$ cat config.mk
export PLATFORM = ihp-sg13g2
export DESIGN_NAME = ex_stage_mul
export DESIGN_NICKNAME = d
export VERILOG_FILES = /design/src/rtl/ex_pkg.sv /design/src/rtl/alu.sv /design/src/rtl/mul_iter.sv /design/src/rtl/val2_generator.sv /design/src/rtl/ex_stage_mul.sv
export SDC_FILE = /design/constraint.sdc
export NUM_CORES = 1
export LEC_CHECK = 0
export ABC_CLOCK_PERIOD_IN_PS = 5050
export BUFFER_PORTS_ARGS = -buffer_cell sg13g2_buf_4
export CORE_ASPECT_RATIO = 1.25
export CORE_MARGIN = 35
export CORE_UTILIZATION = 45
export CTS_CLUSTER_SIZE = 7
export DETAILED_ROUTE_END_ITERATION = 10
export PLACE_DENSITY_LB_ADDON = 0.15
export SLEW_MARGIN = 40
export SYNTH_ARGS = -nofsm -noshare
export SYNTH_HDL_FRONTEND = slang
export SYNTH_SLANG_ARGS = --single-unit
$ cat constraint.sdc
create_clock -name clk -period 5.05 [get_ports clk]
set_clock_uncertainty 0.2 [all_clocks]
set_input_delay 0.2525 -clock clk [delete_from_list [all_inputs] [get_ports clk]]
set_output_delay 0.2525 -clock clk [all_outputs]
set_load 0.03 [all_outputs]
$ cat src/rtl/ex_pkg.sv
// Shared execute-stage definitions: ALU opcodes, NZCV bit positions, MUL FSM states.
package ex_pkg;

  localparam logic [3:0] EXE_MOV = 4'b0001;
  localparam logic [3:0] EXE_ADD = 4'b0010;
  localparam logic [3:0] EXE_ADC = 4'b0011;
  localparam logic [3:0] EXE_SUB = 4'b0100;
  localparam logic [3:0] EXE_SBC = 4'b0101;
  localparam logic [3:0] EXE_AND = 4'b0110;
  localparam logic [3:0] EXE_ORR = 4'b0111;
  localparam logic [3:0] EXE_EOR = 4'b1000;
  localparam logic [3:0] EXE_MVN = 4'b1001;

  localparam int unsigned FLAG_N = 3;
  localparam int unsigned FLAG_Z = 2;
  localparam int unsigned FLAG_C = 1;
  localparam int unsigned FLAG_V = 0;

  typedef enum logic [1:0] {
    MS_IDLE = 2'd0,
    MS_MUL  = 2'd1,
    MS_DONE = 2'd2
  } mul_state_e;

  // Controls captured when a MUL/MLA is accepted, replayed into the EX/MEM slot.
  typedef struct packed {
    logic       s_bit;
    logic       mem_R_en;
    logic       mem_W_en;
    logic       wb_en;
    logic [3:0] dest;
    logic [3:0] nzcv;
  } ex_ctrl_t;

endpackage

$ cat src/rtl/alu.sv
// Combinational ALU; C/V pass through for logical and move ops.
module alu
  import ex_pkg::*;
#(
  parameter int unsigned DATA_W = 32
) (
  input  logic [3:0]        exe_command,
  input  logic [DATA_W-1:0] val1,
  input  logic [DATA_W-1:0] val2,
  input  logic              c_in,
  input  logic              v_in,
  output logic [DATA_W-1:0] result_c,
  output logic [3:0]        nzcv_c
);

  logic [DATA_W:0]   sum;
  logic [DATA_W-1:0] add_b;
  logic              cin;
  logic              arith;

  always_comb begin
    add_b    = (exe_command inside {EXE_SUB, EXE_SBC}) ? ~val2 : val2;
    cin      = 1'b0;
    arith    = 1'b0;
    result_c = '0;
    if (exe_command inside {EXE_ADC, EXE_SBC}) cin = c_in;
    if (exe_command == EXE_SUB) cin = 1'b1;
    sum = {1'b0, val1} + {1'b0, add_b} + (DATA_W+1)'(cin);
    case (exe_command)
      EXE_MOV: result_c = val2;
      EXE_MVN: result_c = ~val2;
      EXE_ADD, EXE_ADC, EXE_SUB, EXE_SBC: begin
        result_c = sum[DATA_W-1:0];
        arith    = 1'b1;
      end
      EXE_AND: result_c = val1 & val2;
      EXE_ORR: result_c = val1 | val2;
      EXE_EOR: result_c = val1 ^ val2;
      default: result_c = '0;
    endcase
    nzcv_c[FLAG_N] = result_c[DATA_W-1];
    nzcv_c[FLAG_Z] = (result_c == '0);
    nzcv_c[FLAG_C] = arith ? sum[DATA_W] : c_in;
    nzcv_c[FLAG_V] = arith ? ((val1[DATA_W-1] == add_b[DATA_W-1]) &&
                              (sum[DATA_W-1] != val1[DATA_W-1])) : v_in;
  end

endmodule

$ cat src/rtl/mul_iter.sv
// Iterative shift-add multiplier with optional early exit once the multiplier is exhausted.
module mul_iter
  import ex_pkg::*;
#(
  parameter int unsigned DATA_W     = 32,
  parameter int unsigned MUL_RADIX  = 1,
  parameter int unsigned EARLY_TERM = 1
) (
  input  logic              clk,
  input  logic              rst,
  input  logic              flush,
  input  logic              start,
  input  logic [DATA_W-1:0] rm,
  input  logic [DATA_W-1:0] rs,
  input  logic [DATA_W-1:0] rn,
  input  logic              mla,
  output mul_state_e        state,
  output logic [DATA_W-1:0] result_c
);

  localparam int unsigned STEPS = DATA_W / MUL_RADIX;
  localparam int unsigned CNT_W = $clog2(STEPS + 1);

  mul_state_e        state_nxt;
  logic [DATA_W-1:0] rm_sh, rs_rem, rn_q, acc;
  logic [DATA_W-1:0] rs_nxt, partial;
  logic [CNT_W-1:0]  cnt;
  logic              mla_q;
  logic              last;

  always_comb begin
    rs_nxt  = rs_rem >> MUL_RADIX;
    partial = rm_sh * DATA_W'(rs_rem[MUL_RADIX-1:0]);
    last    = (cnt == CNT_W'(STEPS - 1)) || ((EARLY_TERM != 0) && (rs_nxt == '0));
  end

  always_ff @(posedge clk) begin
    if (rst) state <= MS_IDLE;
    else     state <= state_nxt;
  end

  always_comb begin
    state_nxt = state;
    case (state)
      MS_IDLE: if (start) state_nxt = MS_MUL;
      MS_MUL: begin
        if (flush)     state_nxt = MS_IDLE;
        else if (last) state_nxt = MS_DONE;
      end
      MS_DONE: state_nxt = MS_IDLE;
      default: state_nxt = MS_IDLE;
    endcase
  end

  always_comb begin
    result_c = acc + (mla_q ? rn_q : '0);
  end

  // Operand latch on accept, one shift-add step per MUL cycle.
  always_ff @(posedge clk) begin
    if (rst) begin
      rm_sh  <= '0;
      rs_rem <= '0;
      rn_q   <= '0;
      acc    <= '0;
      cnt    <= '0;
      mla_q  <= 1'b0;
    end else if (start) begin
      rm_sh  <= rm;
      rs_rem <= rs;
      rn_q   <= rn;
      mla_q  <= mla;
      acc    <= '0;
      cnt    <= '0;
    end else if (state == MS_MUL) begin
      acc    <= acc + partial;
      rm_sh  <= rm_sh << MUL_RADIX;
      rs_rem <= rs_nxt;
      cnt    <= cnt + CNT_W'(1);
    end
  end

endmodule

$ cat src/rtl/val2_generator.sv
// Operand-2 generator: memory offset, rotated immediate, or shifted register.
module val2_generator #(
  parameter int unsigned DATA_W = 32
) (
  input  logic [DATA_W-1:0] val_rm,
  input  logic [11:0]       shift_operand,
  input  logic              imm,
  input  logic              mem_en,
  output logic [DATA_W-1:0] val2_c
);

  function automatic logic [DATA_W-1:0] ror(input logic [DATA_W-1:0] x, input int unsigned n);
    int unsigned amt;
    amt = n % DATA_W;
    return (amt == 0) ? x : ((x >> amt) | (x << (DATA_W - amt)));
  endfunction

  always_comb begin
    val2_c = '0;
    if (mem_en) begin
      val2_c = DATA_W'(shift_operand);
    end else if (imm) begin
      val2_c = ror(DATA_W'(shift_operand[7:0]), 32'({shift_operand[11:8], 1'b0}));
    end else begin
      case (shift_operand[6:5])
        2'b00:   val2_c = val_rm << shift_operand[11:7];
        2'b01:   val2_c = val_rm >> shift_operand[11:7];
        2'b10:   val2_c = DATA_W'($signed(val_rm) >>> shift_operand[11:7]);
        default: val2_c = ror(val_rm, 32'(shift_operand[11:7]));
      endcase
    end
  end

endmodule

$ cat src/rtl/ex_stage_mul.sv
// Execute stage with iterative MUL/MLA; output registers form the EX/MEM slot.
module ex_stage_mul
  import ex_pkg::*;
#(
  parameter int unsigned DATA_W     = 32,
  parameter int unsigned IMM_W      = 24,
  parameter int unsigned MUL_RADIX  = 1,
  parameter int unsigned EARLY_TERM = 1
) (
  input  logic              clk,
  input  logic              rst,
  input  logic              flush,
  input  logic              in_valid,
  input  logic [3:0]        exe_command,
  input  logic              is_mul,
  input  logic              mla,
  input  logic              s_bit,
  input  logic              mem_R_en,
  input  logic              mem_W_en,
  input  logic              wb_en,
  input  logic [3:0]        dest,
  input  logic [DATA_W-1:0] pc,
  input  logic [DATA_W-1:0] val_rn,
  input  logic [DATA_W-1:0] val_rm,
  input  logic [DATA_W-1:0] val_rs,
  input  logic              imm,
  input  logic [11:0]       shift_operand,
  input  logic [IMM_W-1:0]  signed_imm_24,
  input  logic [3:0]        status_reg,
  output logic              stall_out,
  output logic              out_valid,
  output logic [DATA_W-1:0] alu_result,
  output logic [DATA_W-1:0] br_addr,
  output logic [3:0]        status,
  output logic              status_we,
  output logic              mem_R_en_out,
  output logic              mem_W_en_out,
  output logic              wb_en_out,
  output logic [3:0]        dest_out,
  output logic [DATA_W-1:0] val_rm_out
);

  mul_state_e        mul_state;
  logic [DATA_W-1:0] val2_c, alu_res_c, mul_res_c, imm_sext_c, br_sum_c;
  logic [3:0]        alu_nzcv_c, mul_nzcv_c;
  logic              alu_fire_c, mul_start_c;
  ex_ctrl_t          mul_ctrl;
  logic [DATA_W-1:0] mul_val_rm, mul_br;

  assign alu_fire_c  = (mul_state == MS_IDLE) && in_valid && !is_mul && !flush;
  assign mul_start_c = (mul_state == MS_IDLE) && in_valid && is_mul && !flush;
  assign imm_sext_c  = DATA_W'($signed(signed_imm_24));
  assign br_sum_c    = pc + (imm_sext_c << 2);
  assign mul_nzcv_c  = {mul_res_c[DATA_W-1], (mul_res_c == '0), mul_ctrl.nzcv[FLAG_C], mul_ctrl.nzcv[FLAG_V]};

  val2_generator #(.DATA_W(DATA_W)) u_val2 (
    .val_rm(val_rm), .shift_operand(shift_operand), .imm(imm),
    .mem_en(mem_R_en | mem_W_en), .val2_c(val2_c)
  );

  alu #(.DATA_W(DATA_W)) u_alu (
    .exe_command(exe_command), .val1(val_rn), .val2(val2_c),
    .c_in(status_reg[FLAG_C]), .v_in(status_reg[FLAG_V]),
    .result_c(alu_res_c), .nzcv_c(alu_nzcv_c)
  );

  mul_iter #(.DATA_W(DATA_W), .MUL_RADIX(MUL_RADIX), .EARLY_TERM(EARLY_TERM)) u_mul (
    .clk(clk), .rst(rst), .flush(flush), .start(mul_start_c),
    .rm(val_rm), .rs(val_rs), .rn(val_rn), .mla(mla),
    .state(mul_state), .result_c(mul_res_c)
  );

  // Controls of the accepted MUL, replayed when its result retires.
  always_ff @(posedge clk) begin
    if (rst) begin
      mul_ctrl   <= '0;
      mul_val_rm <= '0;
      mul_br     <= '0;
    end else if (mul_start_c) begin
      mul_ctrl   <= '{s_bit: s_bit, mem_R_en: mem_R_en, mem_W_en: mem_W_en,
                      wb_en: wb_en, dest: dest, nzcv: status_reg};
      mul_val_rm <= val_rm;
      mul_br     <= br_sum_c;
    end
  end

  always_ff @(posedge clk) begin
    if (rst) begin
      stall_out    <= 1'b0;
      out_valid    <= 1'b0;
      alu_result   <= '0;
      br_addr      <= '0;
      status       <= '0;
      status_we    <= 1'b0;
      mem_R_en_out <= 1'b0;
      mem_W_en_out <= 1'b0;
      wb_en_out    <= 1'b0;
      dest_out     <= '0;
      val_rm_out   <= '0;
    end else begin
      stall_out    <= !flush && (mul_start_c || mul_state == MS_MUL);
      out_valid    <= 1'b0;
      status_we    <= 1'b0;
      mem_R_en_out <= 1'b0;
      mem_W_en_out <= 1'b0;
      wb_en_out    <= 1'b0;
      if (alu_fire_c) begin
        out_valid    <= 1'b1;
        alu_result   <= alu_res_c;
        br_addr      <= br_sum_c;
        status       <= s_bit ? alu_nzcv_c : status_reg;
        status_we    <= s_bit;
        mem_R_en_out <= mem_R_en;
        mem_W_en_out <= mem_W_en;
        wb_en_out    <= wb_en;
        dest_out     <= dest;
        val_rm_out   <= val_rm;
      end else if (!flush && mul_state == MS_DONE) begin
        out_valid    <= 1'b1;
        alu_result   <= mul_res_c;
        br_addr      <= mul_br;
        status       <= mul_ctrl.s_bit ? mul_nzcv_c : mul_ctrl.nzcv;
        status_we    <= mul_ctrl.s_bit;
        mem_R_en_out <= mul_ctrl.mem_R_en;
        mem_W_en_out <= mul_ctrl.mem_W_en;
        wb_en_out    <= mul_ctrl.wb_en;
        dest_out     <= mul_ctrl.dest;
        val_rm_out   <= mul_val_rm;
      end
    end
  end

endmodule
==> flow_summary.rst, run 1 <==
.. list-table::
   :header-rows: 1

   * - Metric
     - Value
   * - Fill count
     - 7606
   * - Clock Latency Late Sink
     - 0.28 ns
   * - Portion of the clock cycle consumed by the worst path in the final layout
     - between 90% and 100%
   * - Worst max-slew margin expressed relative to the limit
     - 77.2%
   * - Kind of critical path
     - in2reg
   * - CTS root buf
     - sg13g2_buf_16
   * - DPL Wire Length
     - between 100000 and 150000 um
   * - Pin count of the biggest net entering global routing
     - 9
   * - Fmax
     - 0.207 GHz
   * - Global placer's final weighted congestion
     - approximately 0.62
   * - Unrepaired setup endpoints after global routing
     - false
   * - Fraction of the mapped netlist area in simple logic gates
     - ~24%
   * - Final Critical Period
     - between 4 and 5 ns
   * - Post-CTS Resized
     - 0
   * - Maximum Capacitance Violations
     - 0
   * - Placement Setup Slack
     - 0.0689 ns
   * - Type of origin of the critical path
     - input pin
   * - Biggest fanout along the worst timing path
     - 7
   * - Layout net count
     - 5193
   * - Main combinational cell family by area after synthesis
     - simple AND/OR/NAND/NOR gates
   * - Static Leakage
     - between 4000 and 5000 nW
   * - Top area cells in the synthesized netlist
     - sg13g2_dfrbpq_1 28%, sg13g2_nand2_1 7.6%, sg13g2_a21oi_1 6.8%
   * - Die extent in y
     - 470 um
   * - Top-Level Pins
     - 297
   * - Synth top area share
     - roughly 28%
   * - Number of standard-cell rows in the floorplan
     - 105
   * - Synthesized instance count
     - ~4.4k
   * - Post-synthesis xor/xnor area fraction
     - under 10%
   * - Slew Limit Fails
     - 0
   * - CTS sink cnt
     - 323
   * - Worst hold-check path type
     - in2reg
   * - Total clock buffers created by CTS
     - 56
   * - Max-fanout violation count
     - 0
   * - Routed vias/inst
     - 6.62
   * - Tightest Pin Transition
     - 0.571 ns
   * - Post-route setup TNS
     - 0 ns
   * - Maximum level of the CTS H-tree
     - 3
   * - PnR Total Power
     - 7.61 mW
   * - Number of synthesized register bits
     - 323
   * - Fraction of final layout cells sized beyond drive strength 1
     - 8.43%
   * - Distinct cells, synth
     - 39
   * - Number of tap cells added at floorplan
     - 0
   * - CTS tree
     - done
   * - Number of buffers on the longest clock path
     - 3
   * - Horizontal die dimension
     - just under 400 um
   * - Worst-path cell with the longest stage delay
     - sg13g2_dlygate4sd3_1
   * - PnR worst setup slack
     - about 0.21 ns
   * - Hold violation count in the final report
     - 0
   * - TritonRoute pass-1 iters
     - 5
   * - Largest area contributor in the synthesized netlist
     - sg13g2_dfrbpq_1
   * - WL/cell
     - approximately 33 um
   * - Detailed Route WL
     - roughly 160000 um
   * - Final ANT Viol Nets
     - 0
   * - Final global-route overflow total
     - 0
   * - Effective utilization at floorplan
     - around 45%
   * - Global routing usage summed across all routing layers
     - 11.2%
   * - Power density over the cells
     - 115 nW/um2
   * - Overall via count from detail_route
     - 33.2k
   * - Core box area
     - 127000 um2
   * - Area fraction in compound gates after synthesis
     - 20.1%
   * - Synthesis-to-finish area growth
     - 15.0%
   * - Yosys synthesis warning count
     - 1
   * - Sequential cell area fraction in the yosys report
     - 27.5%
   * - Count of input and output buffers
     - 296
   * - Largest voltage drop on the vdd net
     - about 0.0050 V
   * - Clock transition at the register clock pins on the worst setup and hold paths after CTS
     - 0.02 ns
   * - Initial antenna violation count
     - 1
   * - WP data required
     - 5.01 ns
   * - Data arrival time of the critical path
     - 4.80 ns
   * - Syn Std Cell Area
     - 57500 um2
   * - Post-route DRC violation count
     - 0
   * - Status
     - finished clean
   * - Total die area
     - between 150000 and 200000 um2
   * - Number of global-route vias before repair
     - about 32k
   * - Worst R2R Setup Slack
     - 0.46 ns
   * - Multiplexer area fraction after synthesis
     - between 10% and 20%
   * - Peak per-stage delay on the critical path
     - 0.40 ns
   * - Kind of end point of the critical path
     - register
   * - Most frequent cell on the critical path
     - sg13g2_nand4_1
   * - Top flip-flop cell by instance count after synthesis
     - sg13g2_dfrbpq_1
   * - Number of diodes added for antenna fixing
     - 0
   * - First-iteration detailed-routing DRC count
     - 2400
   * - Mean Syn Cell Area
     - 13.2 um2
   * - Number of failing setup endpoints in the final timing report
     - 0
   * - First-pass GRT wire length
     - 240000 um
==> cells in the mapped netlist (77+ instances only) <==
library cell	number
sg13g2_a21oi_1	434
sg13g2_a221oi_1	86
sg13g2_a22oi_1	208
sg13g2_and2_1	93
sg13g2_buf_1	466
sg13g2_buf_2	111
sg13g2_dfrbpq_1	323
sg13g2_inv_1	80
sg13g2_mux2_1	171
sg13g2_mux4_1	81
sg13g2_nand2_1	606
sg13g2_nand3_1	112
sg13g2_nor2_1	354
sg13g2_o21ai_1	363
sg13g2_or2_1	77
sg13g2_xnor2_1	199
==> final cells by class <==
class | instances | area (um2) | share of cell area (%)
multi-input cells | 3311 | 35400 | 53.5
flip-flops and latches | 323 | 15800 | 23.9
inverters | 82 | 450 | 0.680
tie cells | 323 | 2340 | 3.54
clock inverters | 1 | 5.44 | 0.00823
clock buffers | 58 | 2630 | 3.98
repair buffers | 909 | 9530 | 14.4
==> worst max-delay path, delay by kind of cell <==
kind            cells  cell delay (ns)
xor+xnor            1             0.09
simple gates       15             2.13
buf+inv             6             1.18
compound gates      8             1.15
==> metal layers <==
metal	vias to the layer above	GRT usage, %	routed length (um)
Metal1	16300	-	-
Metal2	15400	26.5	78500
Metal3	1364	18.1	73000
Metal4	64	1.23	12800
Metal5	-	0.0478	530
==> timing repair <==
action                                 in CTS  in global routing
setup endpoints to repair                   0                  3
hold buffers                               72                  0
setup buffers                               0                  7
endpoints found under the hold margin      81                  0
==> path summary, 6_finish.rpt <==
path	startpoint	end	cells past startpoint
setup / recovery	mem_W_en	status[2]$_SDFFE_PP0P_	30
hold reg to reg	mul_br[31]$_SDFFE_PP0P_	mul_br[31]$_SDFFE_PP0P_	2
setup reg to reg	u_mul.acc[0]$_SDFFE_PP0P_	status[2]$_SDFFE_PP0P_	25
hold / removal	val_rn[22]	u_mul.rn_q[22]$_SDFFE_PP0P_	3
==> cell usage in the layout (no fill, tap or decap), types with 93 or more instances in the layout <==
master and count:
sg13g2_dfrbpq_1 323, sg13g2_and2_1 93, sg13g2_o21ai_1 363, sg13g2_nor2_1 354
sg13g2_mux2_1 171, sg13g2_tiehi 323, sg13g2_buf_1 505, sg13g2_a21oi_1 434
sg13g2_nand2_1 606, sg13g2_a22oi_1 208, sg13g2_buf_4 300, sg13g2_xnor2_1 199
sg13g2_nand3_1 112
==> metrics by stage <==
step           cell area (um2)  util [%]  instances  hold WS [ns]
2_1_floorplan            59900         -       4689        0.0755
3_3_place_gp             62300      49.1       4869        0.0872
3_5_place_dp             62300      49.1       4869        0.0911
4_1_cts                  66100      52.1       5000       0.00775
5_1_grt                  66200      52.1       5007        0.0223
6_report                 66200      52.1       5007        0.0357
==> report_power, final <==
group	total [mW]	switching [mW]	internal [mW]
sequential	3.61	0.0417	3.57
clock	2.50	0.828	1.67
combinational	1.50	0.884	0.615
==> logic make-up after synthesis <==
kind of cell / Yosys count
buf+inv: 732
other cells: 1
compound gates: 1152
simple gates: 1654
xor+xnor: 252
mux: 253
flops: 323
Note: power is estimated with default switching activity, not from simulation.
==> run 2, diff against run 1 <==
Settings changed: ABC_CLOCK_PERIOD_IN_PS 5050 to 5700, CTS_BUF_LIST from default to sg13g2_buf_2, PLACE_DENSITY_LB_ADDON 0.15 to default.
Clock period 5.05 ns to 5.7 ns, I/O delays scaled along.
==> flow_summary.rst, run 2 (same netlist as run 1, synthesis figures left out) <==
.. list-table::
   :header-rows: 1

   * - Metric
     - Value
   * - Status
     - finished, violations left
   * - Violated checks
     - fanout limit
   * - Critical path startpoint
     - mem_R_en
   * - Static Leakage
     - 4080 nW
   * - Number of buffers on the longest clock path
     - 3
   * - Critical R2R Capture
     - status[2]$_SDFFE_PP0P_
   * - CTS root buf
     - sg13g2_buf_2
   * - Leading cell type in the layout, fill and taps excluded
     - sg13g2_nand2_1
   * - Slew Limit Fails
     - 0
   * - Total setup buffers inserted after CTS
     - 0
   * - Routed vias/inst
     - around 6.6
   * - Portion of the clock cycle consumed by the worst path in the final layout
     - between 80% and 90%
   * - Horizontal die dimension
     - 390 um
   * - Worst R2R Setup Slack
     - around 0.90 ns
   * - Number of tap cells added at floorplan
     - 0
   * - Total clock buffers created by CTS
     - 99
   * - Data arrival time of the critical path
     - slightly above 5 ns
   * - Kind of end point of the critical path
     - register
   * - CTS tree
     - done
   * - Number of instances in the placed design
     - 4797
   * - Maximum level of the CTS H-tree
     - 4
   * - Global routing usage summed across all routing layers
     - 11.2%
   * - First-pass GRT wire length
     - 242000 um
   * - Largest voltage drop on the vdd net
     - approximately 0.0025 V
   * - Non-Filler Instances
     - approximately 5.2k
   * - Effective utilization at floorplan
     - 45.3%
   * - Count of input and output buffers
     - 296
   * - Die extent in y
     - about 470 um
   * - Pin count of the biggest net entering global routing
     - 17
   * - Post-route DRC violation count
     - 0
   * - Core box area
     - 127000 um2
   * - Worst max-slew margin expressed relative to the limit
     - around four fifths
   * - Path depth of the worst reg2reg path
     - 24
   * - Biggest fanout along the worst timing path
     - 8
   * - Clock transition at the register clock pins on the worst setup and hold paths after CTS
     - roughly 0.06 ns
   * - Number of buffers inserted for hold repair after clock tree synthesis
     - 189
   * - Tightest Pin Transition
     - between 0.5 and 0.6 ns
   * - Overall via count from detail_route
     - 33.9k
   * - WP data required
     - 5.94 ns
   * - WL/cell
     - ~32 um
   * - PnR worst setup slack
     - 0.755 ns
   * - Final global-route overflow total
     - 0
   * - CTS sink cnt
     - around 320
   * - Unrepaired setup endpoints after global routing
     - false
   * - Hold violation count in the final report
     - 0
   * - Number of diodes added for antenna fixing
     - 0
   * - DPL Wire Length
     - ~140000 um
   * - Worst setup path endpoint
     - status[2]$_SDFFE_PP0P_
   * - Total die area
     - 183000 um2
   * - Global placer's final weighted congestion
     - ~0.62
   * - Placement Setup Slack
     - between 0.5 and 0.6 ns
   * - Initial antenna violation count
     - 2
   * - Type of origin of the critical path
     - input pin
   * - Number of failing setup endpoints in the final timing report
     - 0
   * - Final cell utilization of the core
     - between 50% and 60%
   * - Synthesis-to-finish area growth
     - 15.4%
   * - Post-CTS Resized
     - 0
   * - R2r startpoint
     - u_mul.acc[1]$_SDFFE_PP0P_
   * - Most frequent cells in the layout
     - 606 x sg13g2_nand2_1, 453 x sg13g2_buf_1, 434 x sg13g2_a21oi_1
   * - Final ANT Viol Nets
     - 0
   * - Final Critical Period
     - around 5 ns
   * - TritonRoute pass-1 iters
     - 5
   * - Max-fanout violation count
     - 1
   * - First-iteration detailed-routing DRC count
     - 2707
   * - Layout net count
     - 5292
   * - Post-route setup TNS
     - 0 ns
   * - Number of standard-cell rows in the floorplan
     - 105
   * - Number of global-route vias before repair
     - 32.7k
   * - Power density over the cells
     - 84.5 nW/um2
   * - Final Hold Slack
     - 0.0914 ns
   * - Kind of critical path
     - in2reg
   * - Fmax
     - 0.202 GHz
   * - Fraction of final layout cells sized beyond drive strength 1
     - roughly 9%
   * - Clock Latency Late Sink
     - 0.57 ns
   * - Worst hold-check path type
     - in2reg
   * - Detailed Route WL
     - 165000 um
   * - Maximum Capacitance Violations
     - 0
   * - Top-Level Pins
     - 297
[run 2: cell types whose count changed in the layout (fill, tap and decap cells not counted)]
cell | previous run | this run
sg13g2_buf_8 | 3 | 0
sg13g2_buf_2 | 29 | 120
sg13g2_buf_16 | 58 | 0
sg13g2_inv_2 | 2 | 15
sg13g2_dlygate4sd3_1 | 72 | 207
sg13g2_inv_1 | 81 | 115
sg13g2_buf_1 | 505 | 453
sg13g2_buf_4 | 300 | 298
[run 2: routing by layer]
metal   wire (um)  global-route usage (%)  share of wire, %
Metal2      78400                    27.0                48
Metal3      71800                    17.7                44
Metal4      14300                    1.16               8.7
Metal5        450                  0.0147              0.27
[run 2: how the worst min path moves through the flow]
stage,end,cells past startpoint,from
floorplan,mul_ctrl[1]$_SDFFE_PP0P_,2,mul_ctrl[1]$_SDFFE_PP0P_
global placement,mul_ctrl[3]$_SDFFE_PP0P_,2,mul_ctrl[3]$_SDFFE_PP0P_
detailed placement,mul_ctrl[0]$_SDFFE_PP0P_,2,mul_ctrl[0]$_SDFFE_PP0P_
CTS,br_addr[23]$_SDFFE_PP0P_,6,signed_imm_24[20]
global route,u_mul.rs_rem[25]$_SDFFE_PP0P_,4,val_rs[25]
finish,alu_result[22]$_SDFFE_PP0P_,6,exe_command[0]
[run 2: cell type report]
cell class / count / area [um2]
Fill cell: 7558 / 60500
Inverter: 82 / 450
Multi-Input combinational cell: 3311 / 35400
Clock buffer: 113 / 1030
Timing Repair Buffer: 965 / 11100
Clock inverter: 48 / 285
Sequential cell: 323 / 15800
Tie cell: 323 / 2340
[run 2: report_power, final]
part           switching, mW  internal (mW)
logic                  0.783          0.606
registers             0.0367           3.14
clock network          0.627          0.415
total                   1.45           4.16
[run 2: per-stage QoR]
step	area (um2)	total power, mW
global placement	61700	4.45
finish	66400	5.61
global route	66400	5.83
floorplan	59900	4.11
CTS	66100	5.57
detailed placement	61700	4.46
[run 2: critical path, stage by stage]
cell and delay, ns:
sg13g2_dlygate4sd3_1 0.39, sg13g2_buf_4 0.12, sg13g2_or2_1 0.20, sg13g2_buf_1 0.16
sg13g2_nor2_1 0.31, sg13g2_nand4_1 0.21, sg13g2_o21ai_1 0.44, sg13g2_nor2_1 0.14
sg13g2_a221oi_1 0.26, sg13g2_and2_1 0.17, sg13g2_nor2_2 0.04, sg13g2_or4_1 0.22
sg13g2_nand4_1 0.08, sg13g2_nand3_1 0.23, sg13g2_a221oi_1 0.44, sg13g2_nand3b_1 0.20
sg13g2_nand3_1 0.11, sg13g2_xnor2_1 0.11, sg13g2_a221oi_1 0.13, sg13g2_buf_1 0.11
sg13g2_nand4_1 0.11, sg13g2_nor4_2 0.13, sg13g2_nand4_1 0.19, sg13g2_nor4_2 0.18
sg13g2_nand3b_1 0.11, sg13g2_a22oi_1 0.08
==> run 3, diff against run 2 <==
Settings changed: ABC_CLOCK_PERIOD_IN_PS 5700 to 4890.
Clock period 5.7 ns to 4.89 ns, I/O delays scaled along.
==> flow_summary.rst, run 3 (same netlist as run 1, synthesis figures left out) <==
.. list-table::
   :header-rows: 1

   * - Metric
     - Value
   * - Final global-route overflow total
     - 0
   * - Most frequent cells in the layout
     - 606 x sg13g2_nand2_1, 524 x sg13g2_buf_1, 434 x sg13g2_a21oi_1
   * - WP data required
     - 5.17 ns
   * - Number of diodes added for antenna fixing
     - 0
   * - DPL Wire Length
     - 137000 um
   * - Data arrival time of the critical path
     - 4.91 ns
   * - CTS sink cnt
     - 323
   * - Global routing usage summed across all routing layers
     - 11.5%
   * - Maximum level of the CTS H-tree
     - 4
   * - TritonRoute pass-1 iters
     - 5
   * - Effective utilization at floorplan
     - 45.3%
   * - Max-fanout violation count
     - 1
   * - Slew Limit Fails
     - 0
   * - Number of global-route vias before repair
     - 33.6k
   * - Horizontal die dimension
     - 390 um
   * - PnR Total Power
     - 6.64 mW
   * - Tightest Pin Transition
     - 0.524 ns
   * - Metal3 usage
     - 18.1%
   * - Kind of critical path
     - in2reg
   * - Worst hold-check path type
     - in2reg
   * - Fraction of Metal2 tracks used by global routing
     - 27.8%
   * - Number of standard-cell rows in the floorplan
     - 105
   * - First-pass GRT wire length
     - around 250000 um
   * - Top-Level Pins
     - ~300
   * - Biggest fanout along the worst timing path
     - 8
   * - Worst max-slew margin expressed relative to the limit
     - 79.1%
   * - Portion of the clock cycle consumed by the worst path in the final layout
     - approximately 95%
   * - Global placer's final weighted congestion
     - 0.609
   * - PnR worst setup slack
     - 0.263 ns
   * - Number of instances in the placed design
     - between 4k and 5k
   * - Static Leakage
     - 3970 nW
   * - Layout net count
     - 5486
   * - Status
     - finished, violations left
   * - Total die area
     - 183000 um2
   * - Routed vias/inst
     - 6.47
   * - Power density over the cells
     - 96.7 nW/um2
   * - Pin count of the biggest net entering global routing
     - 17
   * - Hold violation count in the final report
     - 0
   * - Largest voltage drop on the vdd net
     - 0.00331 V
   * - Clock transition at the register clock pins on the worst setup and hold paths after CTS
     - 0.06 ns
   * - Synthesis-to-finish area growth
     - 19.4%
   * - Core box area
     - 127000 um2
   * - Non-Filler Instances
     - 5355
   * - Overall via count from detail_route
     - 34.6k
   * - Leading cell type in the layout, fill and taps excluded
     - sg13g2_nand2_1
   * - Final ANT Viol Nets
     - 0
   * - Die extent in y
     - ~470 um
   * - Total clock buffers created by CTS
     - 100
   * - Number of tap cells added at floorplan
     - 0
   * - Number of buffers on the longest clock path
     - 3
   * - Violated checks
     - fanout limit
   * - CTS tree
     - done
   * - WL/cell
     - 31.5 um
   * - Detailed Route WL
     - between 150000 and 200000 um
   * - Count of input and output buffers
     - 296
   * - Clock Latency Late Sink
     - roughly 0.65 ns
   * - Type of origin of the critical path
     - input pin
   * - Kind of end point of the critical path
     - register
   * - Placement Setup Slack
     - -0.0186 ns
   * - Post-route DRC violation count
     - 0
   * - Fill count
     - 7440
   * - Fmax
     - 0.216 GHz
   * - GR Layer Usage Metal4
     - 1.13%
   * - Fraction of final layout cells sized beyond drive strength 1
     - 9.26%
   * - First-iteration detailed-routing DRC count
     - 2659
   * - Final Critical Period
     - 4.63 ns
   * - Maximum Capacitance Violations
     - 0
   * - Initial antenna violation count
     - 3
   * - Number of failing setup endpoints in the final timing report
     - 0
   * - Grt peak-use layer
     - Metal2
   * - CTS root buf
     - sg13g2_buf_2
-- run 3: cell types whose count changed in the layout (fill, tap and decap cells not counted), sizes merged --
cell | previous run | this run
dlygate4sd3 | 207 | 294
buf | 871 | 977
inv | 130 | 127
-- run 3: path summary, 6_finish.rpt --
kind,startpoint,endpoint,slack (ns),cells after the start
worst min-delay path,exe_command[2],alu_result[1]$_SDFFE_PP0P_,0.07,6
worst max register to register,u_mul.acc[1]$_SDFFE_PP0P_,status[2]$_SDFFE_PP0P_,0.31,26
worst max-delay path,val_rm[29],status[2]$_SDFFE_PP0P_,0.26,28
worst min register to register,mul_ctrl[3]$_SDFFE_PP0P_,mul_ctrl[3]$_SDFFE_PP0P_,0.10,2
-- run 3: cell type report --
type / instances / area, um2 / share of cell area, %
multi-input combinational: 3311 / 35400 / 51.5
sequential: 323 / 15800 / 23.0
timing repair buffer: 1158 / 13400 / 19.5
tie: 323 / 2340 / 3.41
clock buffer: 113 / 1030 / 1.49
inverter: 82 / 450 / 0.655
clock inverter: 45 / 267 / 0.388
-- run 3: worst max-delay path: stages --
cell	delay (ns)
sg13g2_dlygate4sd3_1	0.37
sg13g2_buf_4	0.14
sg13g2_buf_1	0.17
sg13g2_mux4_1	0.23
sg13g2_and2_1	0.14
sg13g2_nor2_1	0.06
sg13g2_nor3_1	0.19
sg13g2_o21ai_1	0.16
sg13g2_xnor2_1	0.31
sg13g2_nor3_2	0.10
sg13g2_a221oi_1	0.29
sg13g2_nand3_1	0.15
sg13g2_a21oi_1	0.14
sg13g2_nand3_1	0.13
sg13g2_nand4_1	0.10
sg13g2_nand3_1	0.15
sg13g2_a221oi_1	0.36
sg13g2_buf_1	0.18
sg13g2_a221oi_1	0.07
sg13g2_nor4_2	0.18
sg13g2_or2_1	0.11
sg13g2_xnor2_1	0.09
sg13g2_o21ai_1	0.10
sg13g2_nor4_1	0.17
sg13g2_nand4_1	0.19
sg13g2_nor4_2	0.19
sg13g2_nand3b_1	0.12
sg13g2_a22oi_1	0.09
-- run 3: power breakdown --
group	switching, mW	internal [mW]
Combinational	0.941	0.777
Clock	0.737	0.482
Sequential	0.0439	3.66
-- run 3: through the flow --
step,instance area (um2),setup TNS [ns],util (%),hold WS [ns]
final,68700,0,54.1,0.0716
after global routing,68700,-0.0112,54.1,0.00155
after CTS,68400,0,53.9,0.00125
after detailed placement,62500,-0.0186,49.3,0.0905
after global placement,62500,0,49.3,0.0851
after floorplan,59900,0,-,0.0755
-- run 3: repair_timing --
action	CTS	global route
endpoints found under the hold margin	289	15
setup endpoints to repair	0	11
resized for setup	0	1
hold buffers	282	12
setup buffers	0	2
-- run 3: per-layer routing --
layer	wire length, um	part of all wire, %
Metal4	14100	8.3
Metal2	81200	48
Metal3	72700	43
Metal5	593	0.35
